### src/rtl/reg_dump_sequencer_pkg.sv
// rtl/reg_dump_sequencer_pkg.sv - shared debug frame definitions: state encoding, byte width, framing bytes
package reg_dump_sequencer_pkg;

   localparam int         BYTE_W          = 8;
   localparam logic [7:0] HEADER_DEFAULT  = 8'hA5;
   localparam logic [7:0] TRAILER_DEFAULT = 8'h5A;

   typedef enum logic [2:0] {
      ST_IDLE,
      ST_HDR,
      ST_ADDR,
      ST_WAIT,
      ST_BYTES,
      ST_TRL,
      ST_DONE
   } dump_state_t;

endpackage

### src/rtl/reg_dump_sequencer.sv
// rtl/reg_dump_sequencer.sv - dumps the register bank to the UART TX FIFO as a framed byte stream
module reg_dump_sequencer
   import reg_dump_sequencer_pkg::*;
#(
   parameter int                NUM_REGS = 32,
   parameter logic [BYTE_W-1:0] HEADER   = HEADER_DEFAULT,
   parameter logic [BYTE_W-1:0] TRAILER  = TRAILER_DEFAULT
) (
   input  logic              clock,
   input  logic              reset,
   input  logic              start,
   input  logic              abort,
   output logic [4:0]        readAddr,
   input  logic [31:0]       readData,
   input  logic              fifoFull,
   output logic [BYTE_W-1:0] fifoData,
   output logic              fifoWrite,
   output logic              busy,
   output logic              done
);

   localparam logic [4:0] LAST_ADDR = 5'(NUM_REGS - 1);

   dump_state_t state;
   logic [1:0]  byte_idx;
   logic [31:0] shreg;

   always_ff @(posedge clock) begin
      if (reset) begin
         state     <= ST_IDLE;
         readAddr  <= '0;
         fifoData  <= '0;
         fifoWrite <= 1'b0;
         busy      <= 1'b0;
         done      <= 1'b0;
         byte_idx  <= '0;
         shreg     <= '0;
      end else begin
         fifoWrite <= 1'b0;
         done      <= 1'b0;
         if (abort && state != ST_IDLE) begin
            state <= ST_IDLE;
            busy  <= 1'b0;
         end else begin
            case (state)
               ST_IDLE: begin
                  if (start && !abort) begin
                     state    <= ST_HDR;
                     busy     <= 1'b1;
                     readAddr <= '0;
                  end
               end
               ST_HDR: begin
                  if (!fifoFull) begin
                     fifoData  <= HEADER;
                     fifoWrite <= 1'b1;
                     state     <= ST_ADDR;
                  end
               end
               // readAddr is already stable here; this cycle covers the bank latency
               ST_ADDR: state <= ST_WAIT;
               ST_WAIT: begin
                  shreg    <= readData;
                  byte_idx <= 2'd3;
                  state    <= ST_BYTES;
               end
               ST_BYTES: begin
                  if (!fifoFull) begin
                     fifoData  <= shreg[31:24];
                     fifoWrite <= 1'b1;
                     shreg     <= {shreg[23:0], 8'h00};
                     byte_idx  <= byte_idx - 2'd1;
                     if (byte_idx == 2'd0) begin
                        if (readAddr == LAST_ADDR) begin
                           state <= ST_TRL;
                        end else begin
                           readAddr <= readAddr + 5'd1;
                           state    <= ST_ADDR;
                        end
                     end
                  end
               end
               ST_TRL: begin
                  if (!fifoFull) begin
                     fifoData  <= TRAILER;
                     fifoWrite <= 1'b1;
                     state     <= ST_DONE;
                  end
               end
               ST_DONE: begin
                  done  <= 1'b1;
                  busy  <= 1'b0;
                  state <= ST_IDLE;
               end
               default: state <= ST_IDLE;
            endcase
         end
      end
   end

endmodule

### config.mk
export PLATFORM = asap7
export DESIGN_NAME = reg_dump_sequencer
export DESIGN_NICKNAME = d
export VERILOG_FILES = /design/src/rtl/reg_dump_sequencer_pkg.sv /design/src/rtl/reg_dump_sequencer.sv
export SDC_FILE = /design/constraint.sdc
export NUM_CORES = 1
export LEC_CHECK = 0
export BUFFER_PORTS_ARGS = -buffer_cell BUFx4_ASAP7_75t_R
export CAP_MARGIN = 0
export CELL_PAD_IN_SITES_DETAIL_PLACEMENT = 1
export CELL_PAD_IN_SITES_GLOBAL_PLACEMENT = 1
export CORE_MARGIN = 3
export CORE_UTILIZATION = 48
export CORNER = TC
export CTS_CLUSTER_DIAMETER = 8
export DETAILED_ROUTE_END_ITERATION = 6
export PLACE_DENSITY = 0.86
export SLEW_MARGIN = 0
export SYNTH_ARGS = -nofsm -noshare
export SYNTH_HDL_FRONTEND = slang
export SYNTH_SLANG_ARGS = --single-unit
### constraint.sdc
# times in ps, capacitances in fF
create_clock -name clock -period 690 [get_ports clock]
set_input_delay 0 -clock clock [delete_from_list [all_inputs] [get_ports clock]]
set_output_delay 0 -clock clock [all_outputs]
set_load 1 [all_outputs]
* Word-level counts from Yosys, hierarchy flattened
Index checks and enable logic that the tools add are counted.
** Storage, ports and cells
- Input port bits :: 37
- Logic and storage cells :: 67
- Register bits :: 53
- Output and inout port bits :: 16
** Operators by class
- Mux-type cells :: 24
- Reductions and logical operators :: 18
- Bitwise operators :: 2
- Equal/unequal tests :: 13
- Add/subtract/negate cells :: 2
** Operator list (number)
- 32-bit one-hot mux with 2 select lines :: 1
- 32-bit two-way mux :: 1
- 8-bit two-way mux :: 3
- 8-bit one-hot mux with 3 select lines :: 1
- 5-bit two-way mux :: 4
- 3-bit two-way mux :: 6
- 3-bit one-hot mux with 6 select lines :: 1
- 2-bit != test, second input constant :: 6
- 5-bit one-hot mux with 2 select lines :: 1
- 5-bit AND reduction :: 2
- 3-bit equality test, second input constant :: 3
- 3-bit by 2-bit equality test with 1-bit output, second input constant :: 2
- 6-bit AND reduction :: 1
- 2-bit nonzero test :: 3
- 3-bit nonzero test :: 2
- 3-bit OR reduction :: 2
- 5-bit by 1-bit adder with 5-bit output, second input constant :: 1
- 5-bit equality test, second input constant :: 1
- 2-bit one-hot mux with 2 select lines :: 1
- 3-bit by 1-bit equality test with 1-bit output, second input constant :: 1
- 3-bit zero test :: 1
- 1-bit two-way mux :: 3
- 3-bit AND reduction :: 1
- 1-bit logical AND :: 2
- 8 further kinds :: 9

* Longest topological paths before layout
Gate-level depths: netlist of run 1.
- Depth in word-level cells :: 5
- Depth in mapped cells :: 6
- Depth with buffers taken out :: 4

* Worst setup path after synthesis of run 1
Ideal clock, no wire load.
- Path kind :: register to register
- Start :: register state[1]
- End :: register shreg[7]
- Path slack :: 437.7 ps
- Path buffers :: 2
- Period minus slack after synthesis :: 252.3 ps
- Data arrival time :: 233.9 ps
- Library setup time :: 18.4 ps
- Stages on the path, launching flop included :: 7
- Data required time :: 671.6 ps
- Cell sequence :: DFFHQNx1 -> AND2x4 -> BUFx12f -> NAND2x2 -> BUFx3 -> AND5x1 -> AO21x2
** Between the ends
- Longest elaborated chain between the ends :: 4
- Elaborated cells on any way between the ends :: 9
- Classes of those cells :: eq/ne (3); mux (1); bitwise (1); reduce/logical (4)
** RTL lines
- start, declared :: RTL line reg_dump_sequencer.sv:24 : dump_state_t state;
- start signal, assigned :: RTL line reg_dump_sequencer.sv:30 : state <= ST_IDLE;
- start signal, assigned :: RTL line reg_dump_sequencer.sv:42 : state <= ST_IDLE;
- start signal, assigned :: RTL line reg_dump_sequencer.sv:48 : state <= ST_HDR;
- parallel branches: the longest is 4 deep, another holds 3-bit equality test
- end signal, assigned :: RTL line reg_dump_sequencer.sv:63 : shreg <= readData;
- end signal, assigned :: RTL line reg_dump_sequencer.sv:71 : shreg <= {shreg[23:0], 8'h00};
- end, declared :: RTL line reg_dump_sequencer.sv:26 : logic [31:0] shreg;
Several ways; the timed one is not identified.
A chain may end at the register's enable or synchronous reset.

* Worst setup path after layout of run 1
- Start :: register state[1]
- End :: register shreg[27]
Same word-level chain as after synthesis.

==> results of run 1 <==
cell usage after synthesis:
| cell | n |
|---|---|
| NOR2x2 | 1 |
| NAND2x2 | 2 |
| AO32x1 | 3 |
| NAND2x1 | 5 |
| XOR2x2 | 2 |
| AND4x1 | 7 |
| OR3x1 | 4 |
| AOI22x1 | 1 |
| AO21x2 | 1 |
| OR4x1 | 26 |
| AO21x1 | 11 |
| INVx2 | 1 |
| NOR2x1 | 14 |
| NOR3x1 | 1 |
| AND2x4 | 1 |
| BUFx3 | 7 |
| OR2x2 | 5 |
| OR5x1 | 2 |
| OA21x2 | 37 |
| OA221x2 | 1 |
| AND5x1 | 9 |
| AO22x1 | 1 |
| BUFx12f | 2 |
| NAND3x1 | 1 |
| AOI21x1 | 3 |
| OAI21x1 | 1 |
| AO211x2 | 1 |
| AO221x1 | 3 |
| BUFx6f | 5 |
| INVx1 | 56 |
| AND3x1 | 30 |
| BUFx2 | 17 |
| OA211x2 | 25 |
| AND2x2 | 8 |
| DFFHQNx1 | 53 |
| AOI211x1 | 8 |
critical path, stage by stage (launching register included):
cell and delay, ps:
DFFHQNx1 121, AND2x4 62, AO22x1 62, AND2x2 66, OA211x2 42
stage by stage:
stage          hold slack, ps  util [%]
2_1_floorplan            9.16         -
3_3_place_gp             41.8      55.2
3_5_place_dp             41.6      55.2
4_1_cts                0.0293      58.0
5_1_grt                0.0376      58.0
6_report                0.261      58.0
per-layer routing:
metal | track usage, % | vias to the layer above | wire length [um]
M7 | 0 | - | 0
M6 | 0 | 0 | 0
M5 | 2.21 | 0 | 61
M4 | 2.07 | 31 | 111
M3 | 9.89 | 174 | 489
M2 | 11.0 | 1879 | 398
M1 | - | 1356 | -
area by class of cell:
cell class	instances	area (sq um)
repair buffers	74	6.93
clock buffers	7	0.919
fillers	653	36.7
well taps	68	1.98
multi-input cells	214	22.8
inverters	57	2.51
flip-flops and latches	53	15.5
registers in the layout, summed over array words and instances, names as in the netlist:
register	count
busy	1
byte_idx	2
done	1
fifoData	8
fifoWrite	1
readAddr	5
shreg	32
state	3
worst max-delay path by stage:
stage                          start                      to  slack, ps  depth (start not counted)
2_1_floorplan  state[1]$_SDFFE_PP0P_   shreg[7]$_SDFFE_PP0P_        438                          6
3_3_place_gp   state[1]$_SDFFE_PP0P_  shreg[26]$_SDFFE_PP0P_        331                          4
3_5_place_dp   state[1]$_SDFFE_PP0P_  shreg[28]$_SDFFE_PP0P_        323                          4
4_1_cts        state[1]$_SDFFE_PP0P_  shreg[28]$_SDFFE_PP0P_        318                          4
5_1_grt        state[1]$_SDFFE_PP0P_  shreg[29]$_SDFFE_PP0P_        305                          4
6_report       state[1]$_SDFFE_PP0P_  shreg[27]$_SDFFE_PP0P_        316                          4
kinds of logic (layout without fill, tap and decap cells):
family / after synthesis / after routing / share of synthesized area [%]
compound gates: 96 / 96 / 25.4
xor+xnor: 2 / 2 / 0.731
buf+inv: 88 / 138 / 12.8
flops: 53 / 53 / 35.2
simple gates: 116 / 116 / 25.8
power breakdown:
| group | internal, mW | switching (mW) |
|---|---|---|
| registers | 0.0924 | 0.00202 |
| clock network | 0.0244 | 0.0287 |
| logic | 0.0143 | 0.0143 |
==> metrics.md, run 1 <==
| Metric | Value |
|---|---|
| Outcome | finished clean |
| GRT Residual Overflow | 0 |
| IO Count | 53 |
| Post-CTS setup buffers | 0 |
| Rel. slew slack | approximately 24% |
| Post-CTS resize count | 0 |
| Die Wd | roughly 16 um |
| R2r setup slk | ~320 ps |
| Die Y | approximately 16 um |
| DR iter-0 viols | 74 |
| Hold Buf Count CTS | 21 |
| Core area | 87.2 sq um |
| Max Clock Skew | between 6 and 7 ps |
| Post-DP HPWL | about 750 um |
| All-Layer GR Usage | ~5.2% |
| Clock latency on the worst-skew pair | ~60 ps |
| Largest cells by area after synthesis | DFFHQNx1 35%, OA21x2 8.6%, OA211x2 6.6% |
| Fmax achieved | 2670 MHz |
| Placed Area | approximately 48 sq um |
| DRT Wirelength | 1060 um |
| Hold path start | reset |
| Clock buffer depth | 2 |
| # nets final | approximately 440 |
| DR WL/cell | approximately 2.2 um |
| Die area | around 240 sq um |
| Synthesized cell area | ~44 sq um |
| Vias in the first global route | 3,307 |
| Finished Cell Area | around 51 sq um |
| Post-Synthesis Cells | roughly 360 |
| Flops & latches, synth | 53 |
| CP max FO | 31 |
| Critical path arrival | between 400 and 500 ps |
| Number of antenna-violating nets in the routed design | 0 |
| Initial Util | between 50% and 60% |
| Mapped Avg Cell Area | 0.124 sq um |
| Largest net degree at the start of global routing | between 40 and 50 |
| Sequential area share after synthesis | approximately a third |
| Share of the synthesized area in the top cell type | 35.2% |
| CTS tree | done |
| Count of different cell masters after synthesis | 36 |
| Worst Hold Path EP | shreg[0]$_SDFFE_PP0P_ |
| MaxCap Viol Count | 0 |
| Design Power | about 0.18 mW |
| CTS root buf | BUFx2 |
| Num CTS Buffers | 5 |
| Via density | 7.27 |
| Tmin final | about 370 ps |
| H-tree Lvls | 2 |
| Crit path launch type | register |
| Pwr Density | ~3500 nW/um^2 |
| Final std cells w/o fill | 473 |
| Via count | 3,440 |
| DR pass1 iterations | 4 |
| P_leak | 47.7 nW |
| Post-route setup TNS | 0 ps |
| Clock Sinks | 53 |
| DRC Markers | 0 |
| Final Cycle Share | 54.2% |
| Reg2Reg Depth | 4 |
| Setup Slack @ Placement | around 320 ps |
| Reg2reg end | shreg[27]$_SDFFE_PP0P_ |
| Hold Fails Final Rpt | 0 |
| Worst-Margin Slew | 242 ps |
| WP data required | about 740 ps |
| Hold depth | 4 |
| Critical Path End Type | register |
| Rows | 34 |
| Maximum vdd ir drop | 0.00119 V |
| Final GP Congestion | between 0.5 and 0.6 |
| Port Buf Inserts | 52 |
| Most common cell after layout, fill and taps aside | INVx1 |
| Placed Cells | approximately 450 |
| Area Growth Syn to Fin | 15.3% |
| Wire length of the first global-routing pass | 1680 um |
| Worst hold-check path type | input port to register |
| Max Slew Vio Count | 0 |
| CP Class | register to register |
| Syn_nets | between 300 and 400 |
| Setup ws final | about 320 ps |
| Most frequent cells in the layout | 56 x INVx1, 53 x DFFHQNx1, 52 x BUFx4, 37 x OA21x2, 30 x AND3x1 |
| Fraction of layout cells with a size suffix above 1 | 41.0% |
| FF-to-FF Start | state[1]$_SDFFE_PP0P_ |
| Clock transition at the registers of the reported paths | 48 ps |
| Antenna diodes | 0 |
| Synth Warn # | 1 |
| Final Setup Violations | 0 |
| RSZ-0062 raised after global routing | false |
| Yosys top cell by area | DFFHQNx1 |
(Power assumes the default switching activity.)
==> run 2: changes to the inputs <==
CORE_UTILIZATION = 45   (was 48)
PLACE_DENSITY = 0.82   (was 0.86)
clock period = 383 ps   (was 690 ps; I/O delays follow)
==> metrics.md, run 2 (synthesis results as in run 1) <==
| Metric | Value |
|---|---|
| Outcome | finished clean |
| Finished Cell Area | 51.1 sq um (+0.92%) |
| Critical path arrival | 396 ps (-23 ps) |
| Tmin final | 343 ps (-31.5 ps) |
| Die Y | 15.9 um (+2.0%) |
| Die area | 252 sq um (+4.1%) |
| Setup Slack @ Placement | 54.7 ps (-268 ps) |
| Cell breakdown of the critical path | BUFx6f, INVx2, NAND2x2, AND5x1, AO21x1 |
| Clock transition at the registers of the reported paths | 50 ps (about the same) |
| DRT Wirelength | 1070 um (+1.2%) |
| WP data required | 437 ps (-299 ps) |
| Via density | 7.14 (-1.9%) |
| Maximum vdd ir drop | 0.00163 V (+37%) |
| Fill cells | 710 (+8.7%) |
| Antenna diodes | 0 (unchanged) |
| H-tree Lvls | 2 (unchanged) |
| Crit path launch type | register |
| Via count | 3,447 (+0.20%) |
| CP max-delay cell | DFFHQNx1 |
| FF/Latch Area | 15.5 sq um (unchanged) |
| Rel. slew slack | 47.4% (+23 points) |
| Biggest register | shreg |
| Core area | 92.9 sq um (+6.5%) |
| Largest stage delay, worst path | 86 ps (-35 ps) |
| Pwr Density | 5970 nW/um^2 (+72%) |
| IO Count | 53 (unchanged) |
| GRT Residual Overflow | 0 (unchanged) |
| # nets final | 449 (+1.6%) |
| Max Clock Skew | 6.06 ps (-0.00273 ps) |
| Die Wd | 15.9 um (+2.0%) |
| Fmax achieved | 2920 MHz (+9.2%) |
| Placed Area | 48.5 sq um (+0.79%) |
| CTS root buf | BUFx2 |
| Worst-Margin Slew | 168 ps (-73.8 ps) |
| Most frequent cells in the layout | 56 x INVx1, 53 x DFFHQNx1, 52 x BUFx4, 37 x OA21x2 |
| DR iter-0 viols | 121 (+64%) |
| Design Power | 0.305 mW (+73%) |
| P_leak | 48.2 nW (+1.1%) |
| Core Util, Final | 55.0% (-3.0 points) |
| Fraction of layout cells with a size suffix above 1 | 42.1% (+1.1 points) |
| Clock Sinks | 53 (unchanged) |
| Largest register FFs | 32 (unchanged) |
| Port Buf Inserts | 52 (unchanged) |
| Final GP Congestion | 0.537 (+2.2%) |
| CTS tree | done |
| Post-CTS resize count | 0 (unchanged) |
| Clock latency on the worst-skew pair | 60 ps (+2 ps) |
| Clock buffer depth | 2 (unchanged) |
| Critical Path End Type | register |
| Final Setup Violations | 0 (unchanged) |
| Worst hold-check path type | input port to register |
| Post-DP HPWL | 763 um (+1.5%) |
| All-Layer GR Usage | 5.20% (+0.031 points) |
| Multi-input gate area | 22.8 sq um (unchanged) |
| Hold Fails Final Rpt | 0 (unchanged) |
| Biggest regs | shreg: 32 flops, fifoData: 8 flops, readAddr: 5 flops |
| Area Growth Syn to Fin | 16.4% |
| Post-route setup TNS | 0 ps (unchanged) |
| Worst path bufs/invs | 2 (+2) |
| DR pass1 iterations | 4 (unchanged) |
| Crit-path leading delay family | simple AND/OR/NAND/NOR gates |
| DRC Markers | 0 (unchanged) |
| Vias in the first global route | 3,322 (+0.45%) |
| Wire length of the first global-routing pass | 1700 um (+1.2%) |
| RSZ-0062 raised after global routing | false |
| CP max FO | 36 (+16%) |
| Setup ws final | 40.2 ps (-276 ps) |
| MaxCap Viol Count | 0 (unchanged) |
| Most common cell after layout, fill and taps aside | INVx1 |
| Number of antenna-violating nets in the routed design | 0 (unchanged) |
| Final Cycle Share | 89.5% (+35 points) |
| CP Class | register to register |
| Initial Util | 47.2% (-3.0 points) |
| Max Slew Vio Count | 0 (unchanged) |
| Num CTS Buffers | 5 (unchanged) |
| DR WL/cell | 2.22 um (-0.87%) |
| Largest net degree at the start of global routing | 37 (-9.8%) |
| Rows | 35 (+2.9%) |
-- run 2: cell types whose count changed in the layout (fill, tap and decap cells not counted), sizes merged --
cell	before	now
INV	57	59
BUF	81	87
-- run 2: through the flow --
stage               std cells  hold WS [ps]
finish                    483          8.64
global route              483          5.86
CTS                       482         0.289
detailed placement        450          41.6
global placement          450          42.3
floorplan                 355          9.16
-- run 2: path summary, 6_finish.rpt --
kind | from | endpoint | slack (ps) | depth (start not counted)
max | state[2]$_SDFFE_PP0P_ | shreg[2]$_SDFFE_PP0P_ | 40 | 5
min | readData[1] | shreg[1]$_SDFFE_PP0P_ | 9 | 5
max reg2reg | state[2]$_SDFFE_PP0P_ | shreg[2]$_SDFFE_PP0P_ | 40 | 5
min reg2reg | fifoData[5]$_SDFFE_PP0P_ | fifoData[5]$_SDFFE_PP0P_ | 58 | 1
-- run 2: area by class of cell --
class / count / area share [%]
Clock buffer: 6 / 1.11
Clock inverter: 2 / 0.286
Inverter: 57 / 4.91
Multi-Input combinational cell: 214 / 44.7
Sequential cell: 53 / 30.3
Tap cell: 70 / 4.00
Timing Repair Buffer: 81 / 14.8
-- run 2: per-layer routing --
metal	wire length, um	track usage [%]	vias to the layer above	part of all wire (%)
M7	0	0	-	0
M6	0	0	0	0
M5	65	2.22	0	6.1
M4	111	2.09	32	10
M3	493	9.60	181	46
M2	401	11.5	1863	37
M1	-	-	1371	-
-- run 2: worst min-delay path, delay by kind of cell --
family          cells  cell delay [ps]
compound gates      1               17
buf+inv             3               56
simple gates        1               18
-- run 2: timing repair --
item	CTS	global route
setup buffers	0	0
hold buffers	24	1
hold endpoints to repair	24	1
-- run 2: power breakdown --
| group | switching, mW | internal [mW] |
|---|---|---|
| logic | 0.0282 | 0.0269 |
| clock network | 0.0551 | 0.0267 |
| registers | 0.00151 | 0.166 |
==> run 3: changes to the inputs <==
clock period = 360 ps   (was 383 ps; I/O delays follow)
==> metrics.md, run 3 (synthesis results as in run 1) <==
| Metric | Value |
|---|---|
| Outcome | finished clean |
| WP data required | 409 ps (-28 ps) |
| Core area | 92.9 sq um (unchanged) |
| Critical path arrival | 371 ps (-26 ps) |
| Initial Util | 47.2% (unchanged) |
| CTS root buf | BUFx2 |
| Die Y | 15.9 um (unchanged) |
| Rel. slew slack | 46.8% (-0.66 points) |
| Finished Cell Area | 51.1 sq um (+0.17%) |
| Area Growth Syn to Fin | 16.6% |
| Clock transition at the registers of the reported paths | 50 ps (about the same) |
| Maximum vdd ir drop | 0.00174 V (+6.3%) |
| Die Wd | 15.9 um (unchanged) |
| Clock latency on the worst-skew pair | 60 ps (about the same) |
| Core Util, Final | 55.1% (+0.094 points) |
| # nets final | 449 (unchanged) |
| MaxCap Viol Count | 0 (unchanged) |
| Tmin final | 322 ps (-21.0 ps) |
| Num CTS Buffers | 5 (unchanged) |
| CP max FO | 31 (-14%) |
| Port Buf Inserts | 52 (unchanged) |
| P_leak | 48.6 nW (+0.77%) |
| RSZ-0062 raised after global routing | false |
| H-tree Lvls | 2 (unchanged) |
| Worst hold-check path type | input port to register |
| Vias in the first global route | 3,340 (+0.54%) |
| Most frequent cells in the layout | 56 x INVx1, 53 x DFFHQNx1, 52 x BUFx4, 37 x OA21x2, 30 x AND3x1 |
| Fmax achieved | 3110 MHz (+6.5%) |
| Antenna diodes | 0 (unchanged) |
| Max Clock Skew | 6.25 ps (+0.185 ps) |
| DR pass1 iterations | 2 (-2) |
| DR iter-0 viols | 104 (-14%) |
| Biggest register | shreg |
| Largest register FFs | 32 (unchanged) |
| Largest stage delay, worst path | 93 ps (+7 ps) |
| Final GP Congestion | 0.536 (-0.30%) |
| Placed Cells | 452 (+0.44%) |
| Via density | 7.18 (+0.67%) |
| Wire length of the first global-routing pass | 1720 um (+1.7%) |
| Number of antenna-violating nets in the routed design | 0 (unchanged) |
| Fraction of layout cells with a size suffix above 1 | 42.1% (unchanged) |
| Final std cells w/o fill | 483 (unchanged) |
| Largest net degree at the start of global routing | 32 (-14%) |
| All-Layer GR Usage | 5.24% (+0.040 points) |
| Clock buffer depth | 2 (unchanged) |
| DR WL/cell | 2.28 um (+2.8%) |
| Pwr Density | 6350 nW/um^2 (+6.3%) |
| FF/Latch Area | 15.5 sq um (unchanged) |
| Final Setup Violations | 0 (unchanged) |
| Most common cell after layout, fill and taps aside | INVx1 |
| Crit path launch type | register |
| Fin Hold WS | 1.31 ps (-7.33 ps) |
| Post-route setup TNS | 0 ps (unchanged) |
| Hold Fails Final Rpt | 0 (unchanged) |
| Placed Area | 48.8 sq um (+0.48%) |
| DRC Markers | 0 (unchanged) |
| IO Count | 53 (unchanged) |
| CP Depth | 4 (-1) |
| Worst-Margin Slew | 170 ps (+2.12 ps) |
| Final Cycle Share | 89.4% (-0.11 points) |
| CP Class | register to register |
| Post-DP HPWL | 780 um (+2.2%) |
| Reg2Reg Depth | 4 (-1) |
| Hold depth | 5 (unchanged) |
| Crit-path leading delay family | compound AO/OA/AOI/OAI gates |
| Critical Path End Type | register |
| Post-CTS setup buffers | 0 (unchanged) |
| Worst path bufs/invs | 0 (-2) |
| Setup Slack @ Placement | 46.8 ps (-7.94 ps) |
| Cell breakdown of the critical path | AND2x4, AOI22x1, OR4x1, OA211x2 |
| Setup ws final | 38.2 ps (-2.01 ps) |
| CP max-delay cell | DFFHQNx1 |
| DRT Wirelength | 1100 um (+2.8%) |
| Via count | 3,470 (+0.67%) |
| Fill cells | 709 (-0.14%) |
| Design Power | 0.325 mW (+6.5%) |
| GRT Residual Overflow | 0 (unchanged) |
| CTS tree | done |
| Multi-input gate area | 22.8 sq um (unchanged) |
| Max Slew Vio Count | 0 (unchanged) |
| Biggest regs | shreg: 32 flops, fifoData: 8 flops, readAddr: 5 flops |
| Rows | 35 (unchanged) |
| Clock Sinks | 53 (unchanged) |
| Die area | 252 sq um (unchanged) |
==> run 3: cell count changes in the layout (fill, tap and decap cells not counted) <==
cell,change
BUFx2,-2
BUFx3,+1
BUFx6f,+1
==> run 3: power by group <==
| group | internal [mW] | switching [mW] | total (mW) |
|---|---|---|---|
| Combinational | 0.0286 | 0.0292 | 0.0578 |
| Clock | 0.0284 | 0.0588 | 0.0872 |
| Sequential | 0.177 | 0.00254 | 0.180 |
==> run 3: path summary, 6_finish.rpt <==
check,start,end,slack [ps]
worst max-delay path,state[0]$_SDFFE_PP0P_,shreg[29]$_SDFFE_PP0P_,38
worst min-delay path,fifoFull,fifoWrite$_SDFF_PP0_,1
worst max register to register,state[0]$_SDFFE_PP0P_,shreg[29]$_SDFFE_PP0P_,38
worst min register to register,fifoData[2]$_SDFFE_PP0P_,fifoData[2]$_SDFFE_PP0P_,57
==> run 3: tightest hold or removal path, stage by stage <==
cell and delay, ps:
BUFx2 13, BUFx4 24, BUFx2 20, INVx1 9, AND4x1 17
==> run 3: layout make-up <==
type | instances | area share, %
Inverter | 57 | 4.90
Clock inverter | 2 | 0.285
Clock buffer | 6 | 1.11
Sequential cell | 53 | 30.2
Multi-Input combinational cell | 214 | 44.6
Tap cell | 70 | 3.99
Timing Repair Buffer | 81 | 14.9
==> run 3: timing repair <==
action,4_1_cts,5_1_grt
endpoints found under the hold margin,23,1
resized for setup,0,0
hold buffers,22,1
endpoints found under the setup margin,0,0
==> run 3: per-layer routing <==
layer / global-route usage [%] / routed length (um) / up-vias
M1: - / - / 1371
M2: 11.3 / 418 / 1883
M3: 10.1 / 517 / 182
M4: 2.26 / 113 / 34
M5: 1.77 / 54 / 0
M6: 0 / 0 / 0
M7: 0 / 0 / -
